**config.mk**
```make
export PLATFORM = ihp-sg13g2
export DESIGN_NAME = mem_arbiter_rr_flat
export DESIGN_NICKNAME = d
export VERILOG_FILES = /design/src/rtl/mem_arbiter_rr_if.sv /design/src/rtl/mem_arbiter_rr.sv /design/src/flat_wrapper.sv
export SDC_FILE = /design/constraint.sdc
export NUM_CORES = 1
export LEC_CHECK = 0
export BUFFER_PORTS_ARGS = -buffer_cell sg13g2_buf_2
export CAP_MARGIN = 20
export CORE_AREA = 35 35 310 313
export CTS_BUF_LIST = sg13g2_buf_8
export CTS_CLUSTER_SIZE = 6
export DETAILED_ROUTE_END_ITERATION = 7
export DIE_AREA = 0 0 345 348
export HOLD_SLACK_MARGIN = 0.08
export PLACE_DENSITY_LB_ADDON = 0.3
export SYNTH_ARGS = -nofsm -noshare
export SYNTH_HDL_FRONTEND = slang
export SYNTH_SLANG_ARGS = --single-unit
```
**constraint.sdc**
```tcl
create_clock -name clk -period 1.57 [get_ports clk]
set_input_delay 0.157 -clock clk [delete_from_list [all_inputs] [get_ports clk]]
set_output_delay 0.157 -clock clk [all_outputs]
set_load 0.01 [all_outputs]
```
**src/rtl/mem_arbiter_rr_if.sv**
```systemverilog
// Bundle between the round-robin line arbiter, its cache clients and the burst memory port.
// Latency: none, wires only.
// Backpressure: clients hold req_* until resp_o; memory stalls beats by holding mem_resp_i low.
// Ports: req_read_i/req_write_i/req_addr_i/req_wdata_i (clients in), resp_o/rdata_o/busy_o (clients out),
//        mem_read_o/mem_write_o/mem_addr_o/mem_wdata_o (memory out), mem_resp_i/mem_rdata_i (memory in).
interface mem_arbiter_rr_if #(
  parameter int NUM_PORTS   = 2,
  parameter int ADDR_WIDTH  = 32,
  parameter int LINE_WIDTH  = 256,
  parameter int BURST_WIDTH = 64
);
  logic [NUM_PORTS-1:0]            req_read_i;
  logic [NUM_PORTS-1:0]            req_write_i;
  logic [NUM_PORTS*ADDR_WIDTH-1:0] req_addr_i;
  logic [NUM_PORTS*LINE_WIDTH-1:0] req_wdata_i;
  logic [NUM_PORTS-1:0]            resp_o;
  logic [LINE_WIDTH-1:0]           rdata_o;
  logic                            busy_o;
  logic                            mem_read_o;
  logic                            mem_write_o;
  logic [ADDR_WIDTH-1:0]           mem_addr_o;
  logic [BURST_WIDTH-1:0]          mem_wdata_o;
  logic                            mem_resp_i;
  logic [BURST_WIDTH-1:0]          mem_rdata_i;

  // Arbiter side.
  modport slave (
    input  req_read_i, req_write_i, req_addr_i, req_wdata_i, mem_resp_i, mem_rdata_i,
    output resp_o, rdata_o, busy_o, mem_read_o, mem_write_o, mem_addr_o, mem_wdata_o
  );

  // Environment side: clients plus memory.
  modport master (
    output req_read_i, req_write_i, req_addr_i, req_wdata_i, mem_resp_i, mem_rdata_i,
    input  resp_o, rdata_o, busy_o, mem_read_o, mem_write_o, mem_addr_o, mem_wdata_o
  );
endinterface

```
**src/rtl/mem_arbiter_rr.sv**
```systemverilog
// Round-robin arbiter serialising whole-line reads/writes from NUM_PORTS clients onto one burst memory port.
// Latency: grant cycle + BEATS beat cycles (zero-wait) + one resp_o cycle; one line per BEATS+2 cycles.
// Backpressure: mem_resp_i low freezes the burst; transactions are atomic once granted, other requests wait.
// Ports: clk, reset_n (async active-low); bus (slave modport of mem_arbiter_rr_if) carries client and memory sides.
module mem_arbiter_rr #(
  parameter int NUM_PORTS   = 2,
  parameter int ADDR_WIDTH  = 32,
  parameter int LINE_WIDTH  = 256,
  parameter int BURST_WIDTH = 64
) (
  input logic             clk,
  input logic             reset_n,
  mem_arbiter_rr_if.slave bus
);
  localparam int BEATS  = LINE_WIDTH / BURST_WIDTH;
  localparam int BEAT_W = (BEATS > 1) ? $clog2(BEATS) : 1;
  localparam int GNT_W  = (NUM_PORTS > 1) ? $clog2(NUM_PORTS) : 1;
  localparam int OFF_W  = $clog2(LINE_WIDTH / 8);

  // Byte-offset bits inside a line; cleared so memory always sees a line-aligned address.
  localparam logic [ADDR_WIDTH-1:0] OFF_MASK  = ADDR_WIDTH'((64'd1 << OFF_W) - 64'd1);
  localparam logic [BEAT_W-1:0]     LAST_BEAT = BEAT_W'(BEATS - 1);

  localparam logic [1:0] ST_IDLE = 2'd0;
  localparam logic [1:0] ST_XFER = 2'd1;
  localparam logic [1:0] ST_RESP = 2'd2;

  logic [1:0]            state_q, state_d;
  logic [BEAT_W-1:0]     beat_q, beat_d;
  logic [GNT_W-1:0]      grant_q, grant_d;
  logic [GNT_W-1:0]      last_q, last_d;
  logic                  wr_q, wr_d;
  logic [ADDR_WIDTH-1:0] addr_q, addr_d;
  logic [LINE_WIDTH-1:0] buf_q, buf_d;

  logic [NUM_PORTS-1:0]  req_any;
  logic                  pick_vld;
  logic [GNT_W-1:0]      pick_idx;
  int                    cand;

  assign req_any = bus.req_read_i | bus.req_write_i;

  // Scan upward from the port after the last winner, wrapping; the first requester wins.
  always_comb begin
    pick_vld = 1'b0;
    pick_idx = '0;
    cand     = 0;
    for (int k = 1; k <= NUM_PORTS; k++) begin
      cand = (int'(last_q) + k) % NUM_PORTS;
      if (!pick_vld && req_any[GNT_W'(cand)]) begin
        pick_vld = 1'b1;
        pick_idx = GNT_W'(cand);
      end
    end
  end

  always_comb begin
    state_d = state_q;
    beat_d  = beat_q;
    grant_d = grant_q;
    last_d  = last_q;
    wr_d    = wr_q;
    addr_d  = addr_q;
    buf_d   = buf_q;
    case (state_q)
      ST_IDLE: begin
        if (pick_vld) begin
          grant_d = pick_idx;
          // A port raising both read and write is serviced as a write.
          wr_d    = bus.req_write_i[pick_idx];
          addr_d  = bus.req_addr_i[int'(pick_idx)*ADDR_WIDTH +: ADDR_WIDTH] & ~OFF_MASK;
          // Capture the whole line now so the client may change its data after grant.
          if (bus.req_write_i[pick_idx]) begin
            buf_d = bus.req_wdata_i[int'(pick_idx)*LINE_WIDTH +: LINE_WIDTH];
          end
          state_d = ST_XFER;
        end
      end
      ST_XFER: begin
        if (bus.mem_resp_i) begin
          if (!wr_q) begin
            buf_d[int'(beat_q)*BURST_WIDTH +: BURST_WIDTH] = bus.mem_rdata_i;
          end
          if (beat_q == LAST_BEAT) begin
            beat_d  = '0;
            state_d = ST_RESP;
          end else begin
            beat_d = beat_q + BEAT_W'(1);
          end
        end
      end
      ST_RESP: begin
        last_d  = grant_q;
        state_d = ST_IDLE;
      end
      default: state_d = ST_IDLE;
    endcase
  end

  always_ff @(posedge clk or negedge reset_n) begin
    if (!reset_n) begin
      state_q <= ST_IDLE;
      beat_q  <= '0;
      grant_q <= '0;
      // Pointing at the highest port makes port 0 the first winner after reset.
      last_q  <= GNT_W'(NUM_PORTS - 1);
      wr_q    <= 1'b0;
      addr_q  <= '0;
      buf_q   <= '0;
    end else begin
      state_q <= state_d;
      beat_q  <= beat_d;
      grant_q <= grant_d;
      last_q  <= last_d;
      wr_q    <= wr_d;
      addr_q  <= addr_d;
      buf_q   <= buf_d;
    end
  end

  // Every output is a pure function of reset-cleared flops, so all drop as soon as reset asserts.
  always_comb begin
    bus.resp_o = '0;
    if (state_q == ST_RESP) begin
      bus.resp_o[grant_q] = 1'b1;
    end
  end

  assign bus.rdata_o     = buf_q;
  assign bus.busy_o      = (state_q != ST_IDLE);
  assign bus.mem_read_o  = (state_q == ST_XFER) && !wr_q;
  assign bus.mem_write_o = (state_q == ST_XFER) && wr_q;
  assign bus.mem_addr_o  = addr_q;
  assign bus.mem_wdata_o = buf_q[int'(beat_q)*BURST_WIDTH +: BURST_WIDTH];
endmodule

```
**src/flat_wrapper.sv**
```systemverilog
// flat-port wrapper written by rule: the top's interface ports become plain ports
module mem_arbiter_rr_flat 
#(
  parameter int NUM_PORTS   = 2,
  parameter int ADDR_WIDTH  = 32,
  parameter int LINE_WIDTH  = 256,
  parameter int BURST_WIDTH = 64
)
  (clk, reset_n, bus_req_read_i, bus_req_write_i, bus_req_addr_i, bus_req_wdata_i, bus_mem_resp_i, bus_mem_rdata_i, bus_resp_o, bus_rdata_o, bus_busy_o, bus_mem_read_o, bus_mem_write_o, bus_mem_addr_o, bus_mem_wdata_o);
  mem_arbiter_rr_if #(.NUM_PORTS(NUM_PORTS), .ADDR_WIDTH(ADDR_WIDTH), .LINE_WIDTH(LINE_WIDTH), .BURST_WIDTH(BURST_WIDTH)) bus_i ();
  input logic clk;
  input logic reset_n;
  input wire logic [$bits(bus_i.req_read_i)-1:0] bus_req_read_i;
  input wire logic [$bits(bus_i.req_write_i)-1:0] bus_req_write_i;
  input wire logic [$bits(bus_i.req_addr_i)-1:0] bus_req_addr_i;
  input wire logic [$bits(bus_i.req_wdata_i)-1:0] bus_req_wdata_i;
  input wire logic [$bits(bus_i.mem_resp_i)-1:0] bus_mem_resp_i;
  input wire logic [$bits(bus_i.mem_rdata_i)-1:0] bus_mem_rdata_i;
  output wire logic [$bits(bus_i.resp_o)-1:0] bus_resp_o;
  output wire logic [$bits(bus_i.rdata_o)-1:0] bus_rdata_o;
  output wire logic [$bits(bus_i.busy_o)-1:0] bus_busy_o;
  output wire logic [$bits(bus_i.mem_read_o)-1:0] bus_mem_read_o;
  output wire logic [$bits(bus_i.mem_write_o)-1:0] bus_mem_write_o;
  output wire logic [$bits(bus_i.mem_addr_o)-1:0] bus_mem_addr_o;
  output wire logic [$bits(bus_i.mem_wdata_o)-1:0] bus_mem_wdata_o;
  assign bus_i.req_read_i = bus_req_read_i;
  assign bus_i.req_write_i = bus_req_write_i;
  assign bus_i.req_addr_i = bus_req_addr_i;
  assign bus_i.req_wdata_i = bus_req_wdata_i;
  assign bus_i.mem_resp_i = bus_mem_resp_i;
  assign bus_i.mem_rdata_i = bus_mem_rdata_i;
  assign bus_resp_o = bus_i.resp_o;
  assign bus_rdata_o = bus_i.rdata_o;
  assign bus_busy_o = bus_i.busy_o;
  assign bus_mem_read_o = bus_i.mem_read_o;
  assign bus_mem_write_o = bus_i.mem_write_o;
  assign bus_mem_addr_o = bus_i.mem_addr_o;
  assign bus_mem_wdata_o = bus_i.mem_wdata_o;
  mem_arbiter_rr #(.NUM_PORTS(NUM_PORTS), .ADDR_WIDTH(ADDR_WIDTH), .LINE_WIDTH(LINE_WIDTH), .BURST_WIDTH(BURST_WIDTH)) u_core (.clk(clk), .reset_n(reset_n), .bus(bus_i));
endmodule
```
==> impl_results.md, run 1 <==
- GP Congestion: roughly 0.69
- Final cell count without fillers: 3,320
- Clock Latency Late Sink: between 0.3 and 0.4 ns
- Die W: 345 um
- Max-Slew Margin vs Limit: 0.886
- Global-route wire length before repair: 213 mm
- Proportion of layout cells with a drive suffix above 1: 0.371
- Total power: 47.6 mW
- Power per cell area: approximately 1000 nW/um2
- First-pass DRT Iterations: 5
- Cells taking the most area after synthesis: dfrbpq_1, mux2_1, a21oi_1, mux4_1, a22oi_1
- Worst Setup Path Type: flop to output port
- Tap cells: 0
- Cell taking the most area after synthesis: dfrbpq_1
- CTS tree: done
- CP peak stage delay: 0.29 ns
- CTS Buf Count: 58
- Mapped cell area: roughly 36,000 um2
- Finished Core Util: 0.635
- Syn Area/Cell: 17.8 um2
- Netlist cell types: 29
- Max VDD drop: around 0.026 V
- Hold endpoint: u_core.bus.mem_addr_o[17]
- Via density: 6.90
- DRC viols: 0
- Worst-path cell chain: nor2b_1 > buf_8 > buf_2 > and2_1 > buf_2
- # IOs: 1,004
- Crit path time final: 1.50 ns
- Hold Path Origin: bus_req_addr_i[17]
- Worst Max-Slew Pin Slew: 0.285 ns
- DR iter-0 viols: 2,358
- Pins over their fanout limit: 0
- # rows: 72
- Clk pwr share: 0.110
- Delay-heaviest family, CP: buffers and inverters
- IO buf count: 987
- Starting density of the core: 0.481
- Register bit total from synthesis: 290
- Arrival @ worst endpoint: 1.34 ns
- Seq/Total Area, Yosys: 0.395
- Total wire length: between 150 and 200 mm
- Leak: 2070 nW
- Total number of vias: 22.9k
- Die Height: between 300 and 400 um
- Area occupied by multi-input gates: around 18,000 um2
- Final hold vios: 0
- Switching part of the total: 0.373
- Worst path required time: about 1.4 ns
- Status: finished, final reports clean
- Max cap viols: 0
- Sequential power share: 0.363
- Drt wl/cell: 49.1 um
- Fillers: 3,792
- Nets: between 3k and 4k
- Post-DP HPWL: 141 mm
- Vias in the first global route: 22.4k
- Switching power: 17.7 mW
- FMAX: 666 MHz
- Combinational power share: 0.527
- Register area: approximately 14,000 um2
- Unrepaired setup endpoints after global routing: yes
- Top FF cell, synth: dfrbpq_1
- Root buffer cell: buf_8
- Cell internal pwr: 29.8 mW
- Clock tree buffer depth: 3
- Reg2reg end: u_core.bus.rdata_o[97]
- Worst r2r path cells: 6
- Crit Path Max Fanout: 7
- Critical path's slowest cell: nor2b_1
- Hold Path Stages: 3
- Hold Path Class: input pin to flop
- Core Area: around 75,000 um2
- Start of the worst register-to-register path: u_core.beat_q[0]
- Post-Synthesis Cells: 2,024
- Reg clk slew, reported paths: approximately 0.03 ns
- Gr usage total: 0.166
- Antenna Nets Post-Route: 0
- Crit end category: output port
- Setup Skew: 0.0101 ns
- Clock sink count: 290
- Die area: 120,000 um2
- Startpoint Class: flop
- Final setup fails: 0
- Initial antenna violation count: 0
- Placed cell count: between 3k and 4k
- Final period util: 0.956
- Largest net degree at the start of global routing: 9
- Flop-to-flop setup slack: 0.09 ns
- Gr ovfl total: 0
- Setup TNS Final: 0 ns
- Area share of the largest cell type after synthesis: 0.395
- YS warnings: 1
- Antenna diodes: 0
- H-tree levels: 3
- Final Hold Slack: approximately 0.11 ns
- CP bufs+invs: 3
- Layout area overhead: 31.8%
- Most common cell on crit path: buf_2
- Final Slew Violations: 0
==> registers in the layout, indices dropped and copies added (netlist names) <==
signal	count
u_core.beat_q	2
u_core.bus.mem_addr_o	27
u_core.bus.rdata_o	256
u_core.grant_q	1
u_core.last_q	1
u_core.state_q	2
u_core.wr_q	1
==> what timing repair did <==
item                                    CTS  global route
endpoints found under the setup margin   50            52
setup buffers                             0             0
gates resized for setup                  16             9
hold buffers                              8             1
endpoints found under the hold margin     9             1
==> worst min-delay path, delay by kind of cell <==
family	cells	cell delay, ns
compound gates	2	0.16
buf+inv	1	0.06
==> power by group through the flow <==
| stage | logic (mW) | clock network (mW) | registers, mW |
|---|---|---|---|
| 6_report | 25.1 | 5.22 | 17.3 |
| 2_1_floorplan | 15.5 | 0 | 16.8 |
| 3_5_place_dp | 24.6 | 0 | 17.2 |
| 4_1_cts | 24.7 | 5.18 | 17.2 |
| 5_1_grt | 26.7 | 5.46 | 17.4 |
| 3_3_place_gp | 24.1 | 0 | 17.1 |
==> Yosys cell counts, types with 2 or more instances <==
cell type	instances
a21oi_2	4
and2_1	197
nor2b_1	5
buf_4	15
or2_1	2
buf_1	65
mux2_1	241
nand2_1	27
nor2_2	2
nand2b_1	29
o21ai_1	56
buf_16	32
nand4_1	64
nand3_1	193
mux4_1	64
nor2_1	3
a22oi_1	192
mux2_2	16
buf_8	16
dfrbpq_1	290
xnor2_1	2
a21oi_1	385
buf_2	118
==> metrics by stage <==
| step | area [um2] | worst slack [ns] |
|---|---|---|
| global route | 47400 | -0.0462 |
| detailed placement | 45600 | 0.0398 |
| CTS | 47400 | -0.0116 |
| global placement | 45600 | 0.0745 |
| finish | 47400 | 0.0687 |
| floorplan | 36000 | 0.412 |
==> routing by layer <==
layer	share of wire	routed length [um]	global-route usage
Metal2	0.45	73700	0.379
Metal3	0.48	78000	0.286
Metal4	0.066	10700	0.00752
Metal5	0.0027	446	0
==> cells by family after synthesis <==
family / count (synthesis) / synth area share
buffers and inverters: 246 / 0.0998
XOR/XNOR: 2 / 0.000807
other: 1 / 0.000202
flip-flops: 290 / 0.395
AND/OR/NAND/NOR: 526 / 0.135
AO/OA/AOI/OAI: 638 / 0.171
multiplexers: 321 / 0.198
==> placed cells by master (no fill, tap or decap), drive strengths merged <==
cell type	n
a21o	1
a21oi	389
a22oi	192
and2	197
and3	1
buf	1528
dfrbpq	290
dlygate4sd3	9
inv	1
mux2	257
mux4	64
nand2	27
nand2b	29
nand3	193
nand3b	1
nand4	64
nor2	5
nor2b	6
nor3	1
o21ai	56
or2	2
tielo	5
xnor2	2
==> area by class of cell <==
cell class / instances / share of cell area
Clock buffer: 66 / 0.0328
Sequential cell: 290 / 0.300
Multi-Input combinational cell: 1487 / 0.383
Tie cell: 5 / 0.000765
Timing Repair Buffer: 1471 / 0.283
Clock inverter: 1 / 0.000115
==> how the worst max path moves through the flow <==
stage	startpoint	endpoint	slack (ns)	cells past startpoint
final	u_core.state_q[0]	bus_mem_write_o	0.07	5
after global placement	u_core.beat_q[1]	bus_mem_wdata_o[62]	0.07	4
after global routing	u_core.state_q[0]	bus_mem_write_o	-0.05	5
after CTS	u_core.beat_q[1]	bus_mem_wdata_o[22]	-0.01	4
after floorplan	u_core.state_q[0]	u_core.bus.rdata_o[100]	0.41	8
after detailed placement	u_core.beat_q[1]	bus_mem_wdata_o[62]	0.04	4
Power figures use the tool's default switching activity.
==> run 2: changes to the inputs <==
ABC_AREA = 1   (was default)
CORE_AREA = default   (was 35 35 310 313)
CORE_MARGIN = 35   (was default)
CORE_UTILIZATION = 51   (was default)
CTS_BUF_LIST = default   (was sg13g2_buf_8)
DIE_AREA = default   (was 0 0 345 348)
==> run 2 against run 1 <==
  * Final area increased by 8.8%
  * Via count rose by 12%
  * Global-route usage is 1.2 points higher
  * Register-to-register slack is essentially flat
  * Largest power group unchanged
  * Sequential power shrank 9%
  * Clock power grew 57%
  * Combinational power decreased by 6%
  * Sequential cell count stayed put
  * First-iteration DRC count increased by 6.1%
  * Setup slack improved by 0.020 ns
  * Area after synthesis up 4.9%
  * Worst hold slack about the same
  * Highest routed layer unchanged
==> impl_results.md, run 2 <==
- Hold Path Class: input pin to flop
- Crit Path Max Fanout: 8
- Initial antenna violation count: 0
- Area after DPL: 47,300 um2
- Max-Slew Margin vs Limit: 0.889
- Reg clk slew, reported paths: 0.03 ns
- Tap cells: 0
- Proportion of layout cells with a drive suffix above 1: 0.408
- Largest register FFs: 256
- Power per cell area: 924 nW/um2
- YS warnings: 1
- Most frequent cell after synthesis: nand2_1
- Fillers: 3,633
- Gr ovfl total: 0
- First-pass DRT Iterations: 5
- Hold endpoint: u_core.bus.rdata_o[226]
- Post-Synthesis Cells: 2,742
- Gr usage total: 0.178
- Fin area: 51,600 um2
- Starting density of the core: 0.518
- Status: finished, final reports clean
- Hold Path Stages: 5
- Metal3 wire length: between 80 and 90 mm
- Leak: approximately 1700 nW
- Final cell count without fillers: 4,110
- CTS tree: done
- Final period util: 0.944
- Worst Setup Path Type: flop to flop
- Worst Max-Slew Pin Slew: 0.278 ns
- Startpoint Class: flop
- DR iter-0 viols: ~2.5k
- Die W: 342 um
- Total number of vias: 25.7k
- Clock tree buffer depth: 3
- Pins over their fanout limit: 0
- Crit path time final: 1.48 ns
- Final Slew Violations: 0
- Root buffer cell: buf_8
- Flop-to-flop setup slack: 0.09 ns
- Top FF cell, synth: dfrbpq_1
- Worst path required time: approximately 1.8 ns
- Antenna diodes: 0
- Clock sink count: 290
- Fin worst setup slack: 0.0883 ns
- Wire length on Metal4: 12.8 mm
- Most common cell after layout, fill and taps aside: buf_2
- Vias in the first global route: 24.6k
- # IOs: 1,004
- Synth top cells by count: nand2_1, nand2_2, nand2b_1
- Netlist cell types: 27
- Final Hold Slack: 0.105 ns
- Total wire length: 170 mm
- Largest net degree at the start of global routing: 9
- Syn Area/Cell: 13.8 um2
- DRC viols: 0
- FMAX: 675 MHz
- Drt wl/cell: 41.4 um
- Post-DP HPWL: 144 mm
- Arrival @ worst endpoint: 1.71 ns
- Max cap viols: 0
- Core Area: around 73,000 um2
- CTS Buf Count: 58
- Crit end category: flop
- GP Congestion: 0.706
- H-tree levels: 3
- Reg2reg end: u_core.bus.rdata_o[56]
- # rows: 71
- Die area: 117,000 um2
- Register bit total from synthesis: between 200 and 300
- IO buf count: 987
- Die Height: roughly 340 um
- WL Metal2: 75.5 mm
- Placed cell count: 3,958
- Worst r2r path cells: 10
- Setup Skew: 0.0134 ns
- Cells taking the most area after synthesis: dfrbpq_1, nand2_2, nand2_1, nand2b_1, o21ai_1
- Clock Latency Late Sink: around 0.35 ns
- Seq/Total Area, Yosys: 0.376
- Layout area overhead: 36.7%
- Mapped cell area: between 30,000 and 40,000 um2
- Start of the worst register-to-register path: u_core.state_q[0]
- Via density: 6.26
- Nets: 4,751
- Place WS: 0.0312 ns
- Final setup fails: 0
- Cell taking the most area after synthesis: dfrbpq_1
- Antenna Nets Post-Route: 0
- Hold Path Origin: bus_mem_rdata_i[34]
- Global-route wire length before repair: 225 mm
- Final hold vios: 0
- Area share of the largest cell type after synthesis: 0.376
- Max VDD drop: roughly 0.03 V
- Most frequent cells in the layout: buf_2, nand2_1, nand2_2, nand2b_1, o21ai_1
## run 2: cell types whose count changed in the layout (fill, tap and decap cells not counted), sizes merged, moves of 17 or more
cell | before | now
nand2 | 27 | 999
a22oi | 192 | 126
a21oi | 389 | 6
mux2 | 257 | 0
o21ai | 56 | 376
nor2 | 5 | 105
and2 | 197 | 0
dlygate4sd3 | 9 | 76
inv | 1 | 18
nand4 | 64 | 1
mux4 | 64 | 0
nand2b | 29 | 387
## run 2: critical path: stages (launching register included)
cell,delay [ns]
dfrbpq_1,0.21
inv_4,0.05
nor2_2,0.14
nand2_2,0.15
nand2_2,0.06
nand2b_2,0.11
nor3_2,0.15
buf_2,0.19
buf_2,0.20
nand2_2,0.07
nand2_2,0.03
## run 2: metrics by stage
| step | total power [mW] | TNS [ns] | utilization |
|---|---|---|---|
| 3_5_place_dp | 38.2 | 0 | 0.648 |
| 4_1_cts | 46.6 | 0 | 0.705 |
| 3_3_place_gp | 37.8 | 0 | 0.648 |
| 2_1_floorplan | 29.4 | 0 | - |
| 5_1_grt | 49.5 | -0.0859 | 0.708 |
| 6_report | 47.7 | 0 | 0.708 |
## run 2: cell type report
class,count,area [um2],share of cell area
inverters,17,109,0.00211
multi-input cells,2208,19900,0.386
repair buffers,1524,14600,0.283
clock buffers,65,2750,0.0533
clock inverters,1,10.9,0.000211
flip-flops and latches,290,14200,0.275
tie cells,5,36.3,0.000703
## run 2: where the power goes
part	internal [mW]	switching (mW)
Combinational	8.59	15.1
Sequential	14.1	1.73
Clock	5.56	2.61
## run 2: how the worst max path moves through the flow
| stage | start | to | slack [ns] | cells after the start |
|---|---|---|---|---|
| global route | u_core.state_q[0] | u_core.bus.rdata_o[111] | -0.01 | 10 |
| global placement | u_core.state_q[0] | u_core.bus.rdata_o[99] | 0.10 | 11 |
| detailed placement | bus_req_read_i[0] | u_core.bus.rdata_o[113] | 0.03 | 11 |
| finish | u_core.state_q[0] | u_core.bus.rdata_o[56] | 0.09 | 10 |
| CTS | u_core.beat_q[1] | bus_mem_wdata_o[38] | 0.007 | 7 |
| floorplan | u_core.state_q[0] | u_core.bus.rdata_o[126] | 0.44 | 11 |
## run 2: cell families (layout without fill, tap and decap cells)
logic type	after synthesis	after routing	synth area share
AO/OA/AOI/OAI	508	508	0.128
XOR/XNOR	1	1	0.000385
buffers and inverters	243	1607	0.0967
flip-flops	290	290	0.376
other	1	5	0.000192
AND/OR/NAND/NOR	1699	1699	0.398
## run 2: timing repair
action,in CTS,in global routing
pin swaps,2,9
endpoints found under the hold margin,52,0
setup buffers,2,8
resized for setup,25,40
endpoints found under the setup margin,61,191
hold buffers,76,0
## run 2: per-layer routing
layer   global-route usage  vias up  part of all wire
Metal1                   -    11930                 -
Metal2               0.402    12180              0.44
Metal3               0.309     1572              0.48
Metal4              0.0108       29             0.075
Metal5            0.000319        -            0.0021
==> run 3: changes to the inputs <==
RECOVER_POWER = 100   (was default)
==> run 3 against run 2 <==
  * Register-to-register slack hardly changed
  * Worst hold slack better by 0.0031 ns
  * Utilization is 0.84 points lower
  * Final cell count stayed put
  * Highest routed layer unchanged
  * Largest power group unchanged
  * Final area is 1.2% lower
  * Fmax hardly changed
  * Critical path depth is 2 lower
  * Routed wire length hardly changed
  * Combinational power is 2% lower
  * Non-clock buffer count stayed put
  * Via count is 0.28% higher
  * Sequential power hardly changed
==> impl_results.md, run 3 (same netlist as run 2, synthesis figures left out) <==
- Starting density of the core: 0.518
- Setup TNS Final: 0 ns
- IO buf count: 987
- GP Congestion: ~0.71
- Die area: about 120,000 um2
- Worst Max-Slew Pin Slew: ~0.34 ns
- Gr ovfl total: 0
- Most frequent cells in the layout: buf_2, buf_1, nand2_1, nand2_2, nand2b_1
- CTS tree: done
- Nets: 4,751
- Pins over their fanout limit: 0
- Switching part of the total: 0.412
- Largest register FFs: 256
- Vias in the first global route: approximately 25k
- WL Metal2: 75.1 mm
- Die W: around 340 um
- Worst path required time: 1.74 ns
- Final setup fails: 0
- Final period util: 0.945
- Sequential power share: 0.335
- Worst Setup Path Type: flop to flop
- Total power: 47.1 mW
- Global-route wire length before repair: ~230 mm
- Combinational power share: 0.492
- Worst r2r path cells: 8
- Clock tree buffer depth: 3
- Wire length on Metal4: ~13 mm
- Clk pwr share: 0.173
- Status: finished, final reports clean
- CP Capture Point: u_core.bus.mem_addr_o[22]
- Gr usage total: 0.178
- Fin area: 51,000 um2
- Crit Path Max Fanout: 7
- DRC viols: 0
- Tap cells: 0
- Die Height: 342 um
- DR iter-0 viols: 2,401
- Largest net degree at the start of global routing: 9
- Fillers: ~3.8k
- Crit end category: flop
- H-tree levels: 3
- Layout area overhead: 35.1%
- Placed cell count: 3,958
- Root buffer cell: buf_8
- Startpoint Class: flop
- Post-DP HPWL: 144 mm
- Max VDD drop: 0.0270 V
- Fin worst setup slack: slightly below 0.09 ns
- Hold Path Class: input pin to flop
- Power per cell area: 923 nW/um2
- Final hold vios: 0
- Metal3 wire length: 81.6 mm
- Final cell count without fillers: 4,110
- Switching power: 19.4 mW
- Crit path time final: 1.48 ns
- Clock Latency Late Sink: between 0.3 and 0.4 ns
- Antenna diodes: 0
- Max-Slew Margin vs Limit: 0.866
- Max cap viols: 0
- Top routing layer in use: Metal5
- Clock sink count: 290
- Proportion of layout cells with a drive suffix above 1: 0.335
- Area after DPL: 47,300 um2
- Most common cell after layout, fill and taps aside: buf_2
- Setup Skew: 0.0112 ns
- Antenna Nets Post-Route: 0
- Total number of vias: 25.8k
- Final Slew Violations: 0
- Reg clk slew, reported paths: roughly 0.03 ns
- FMAX: 674 MHz
- Total wire length: 170 mm
- Cell internal pwr: roughly 28 mW
- Drt wl/cell: roughly 41 um
- Leak: 1730 nW
- Flop-to-flop setup slack: about 0.087 ns
- CTS Buf Count: 58
- First-pass DRT Iterations: 7
- # IOs: 1,004
- Via density: ~6.3
- Initial antenna violation count: 0
- Start of the worst register-to-register path: u_core.last_q
- Core Area: 72,900 um2
- Reg2reg end: u_core.bus.mem_addr_o[22]
- # rows: 71
- Arrival @ worst endpoint: 1.65 ns
- Place WS: 0.0312 ns
- Setup crit start: u_core.last_q
-- run 3: cell types whose count changed in the layout (fill, tap and decap cells not counted) --
cell   before  now
buf_8      46   42
buf_1     289  589
buf_2    1090  796
buf_4      31   29
-- run 3: worst min path at each step --
stage                         startpoint                   endpoint  slack [ns]  cells past startpoint
4_1_cts               bus_mem_rdata_i[7]    u_core.bus.rdata_o[199]        0.08                      5
6_report             bus_mem_rdata_i[19]    u_core.bus.rdata_o[211]        0.11                      5
2_1_floorplan                    reset_n           u_core.beat_q[0]        0.25                      0
3_3_place_gp    u_core.bus.mem_addr_o[8]   u_core.bus.mem_addr_o[8]        0.28                      2
5_1_grt              bus_mem_rdata_i[36]    u_core.bus.rdata_o[228]        0.08                      5
3_5_place_dp   u_core.bus.mem_addr_o[24]  u_core.bus.mem_addr_o[24]        0.28                      2
-- run 3: power groups by stage --
stage / clock (mW) / sequential [mW] / combinational [mW]
final: 8.17 / 15.8 / 23.2
after global routing: 8.36 / 15.9 / 24.7
after CTS: 8.07 / 15.7 / 22.8
after detailed placement: 0 / 15.7 / 22.4
after global placement: 0 / 15.7 / 22.1
after floorplan: 0 / 15.6 / 13.8
-- run 3: cell type report --
class / instances / area (um2) / share of cell area
Timing Repair Buffer: 1524 / 14000 / 0.274
Sequential cell: 290 / 14200 / 0.279
Multi-Input combinational cell: 2208 / 19900 / 0.390
Tie cell: 5 / 36.3 / 0.000712
Inverter: 17 / 109 / 0.00213
Clock inverter: 1 / 10.9 / 0.000213
Clock buffer: 65 / 2750 / 0.0540
-- run 3: per-stage QoR --
stage,hold slack [ns],util
2_1_floorplan,0.254,-
3_3_place_gp,0.277,0.648
3_5_place_dp,0.283,0.648
4_1_cts,0.0804,0.705
5_1_grt,0.0837,0.699
6_report,0.109,0.699
-- run 3: routing by layer --
layer   global-route usage  vias up
Metal5            0.000319        -
Metal4              0.0108       55
Metal3               0.309     1615
Metal2               0.402    12187
Metal1                   -    11927
-- run 3: worst max-delay path: stages, from the launching register on --
cell	delay, ns
dfrbpq_1	0.19
inv_1	0.06
nor2_2	0.11
buf_2	0.18
buf_4	0.14
buf_2	0.13
buf_1	0.19
o21ai_1	0.09
o21ai_1	0.21
-- run 3: what timing repair did --
action                                  4_1_cts  5_1_grt
gates resized for setup                      25       40
setup buffers                                 2        8
endpoints found under the setup margin       61      191
hold buffers                                 76        0
endpoints found under the hold margin        52        0
pin swaps                                     2        9
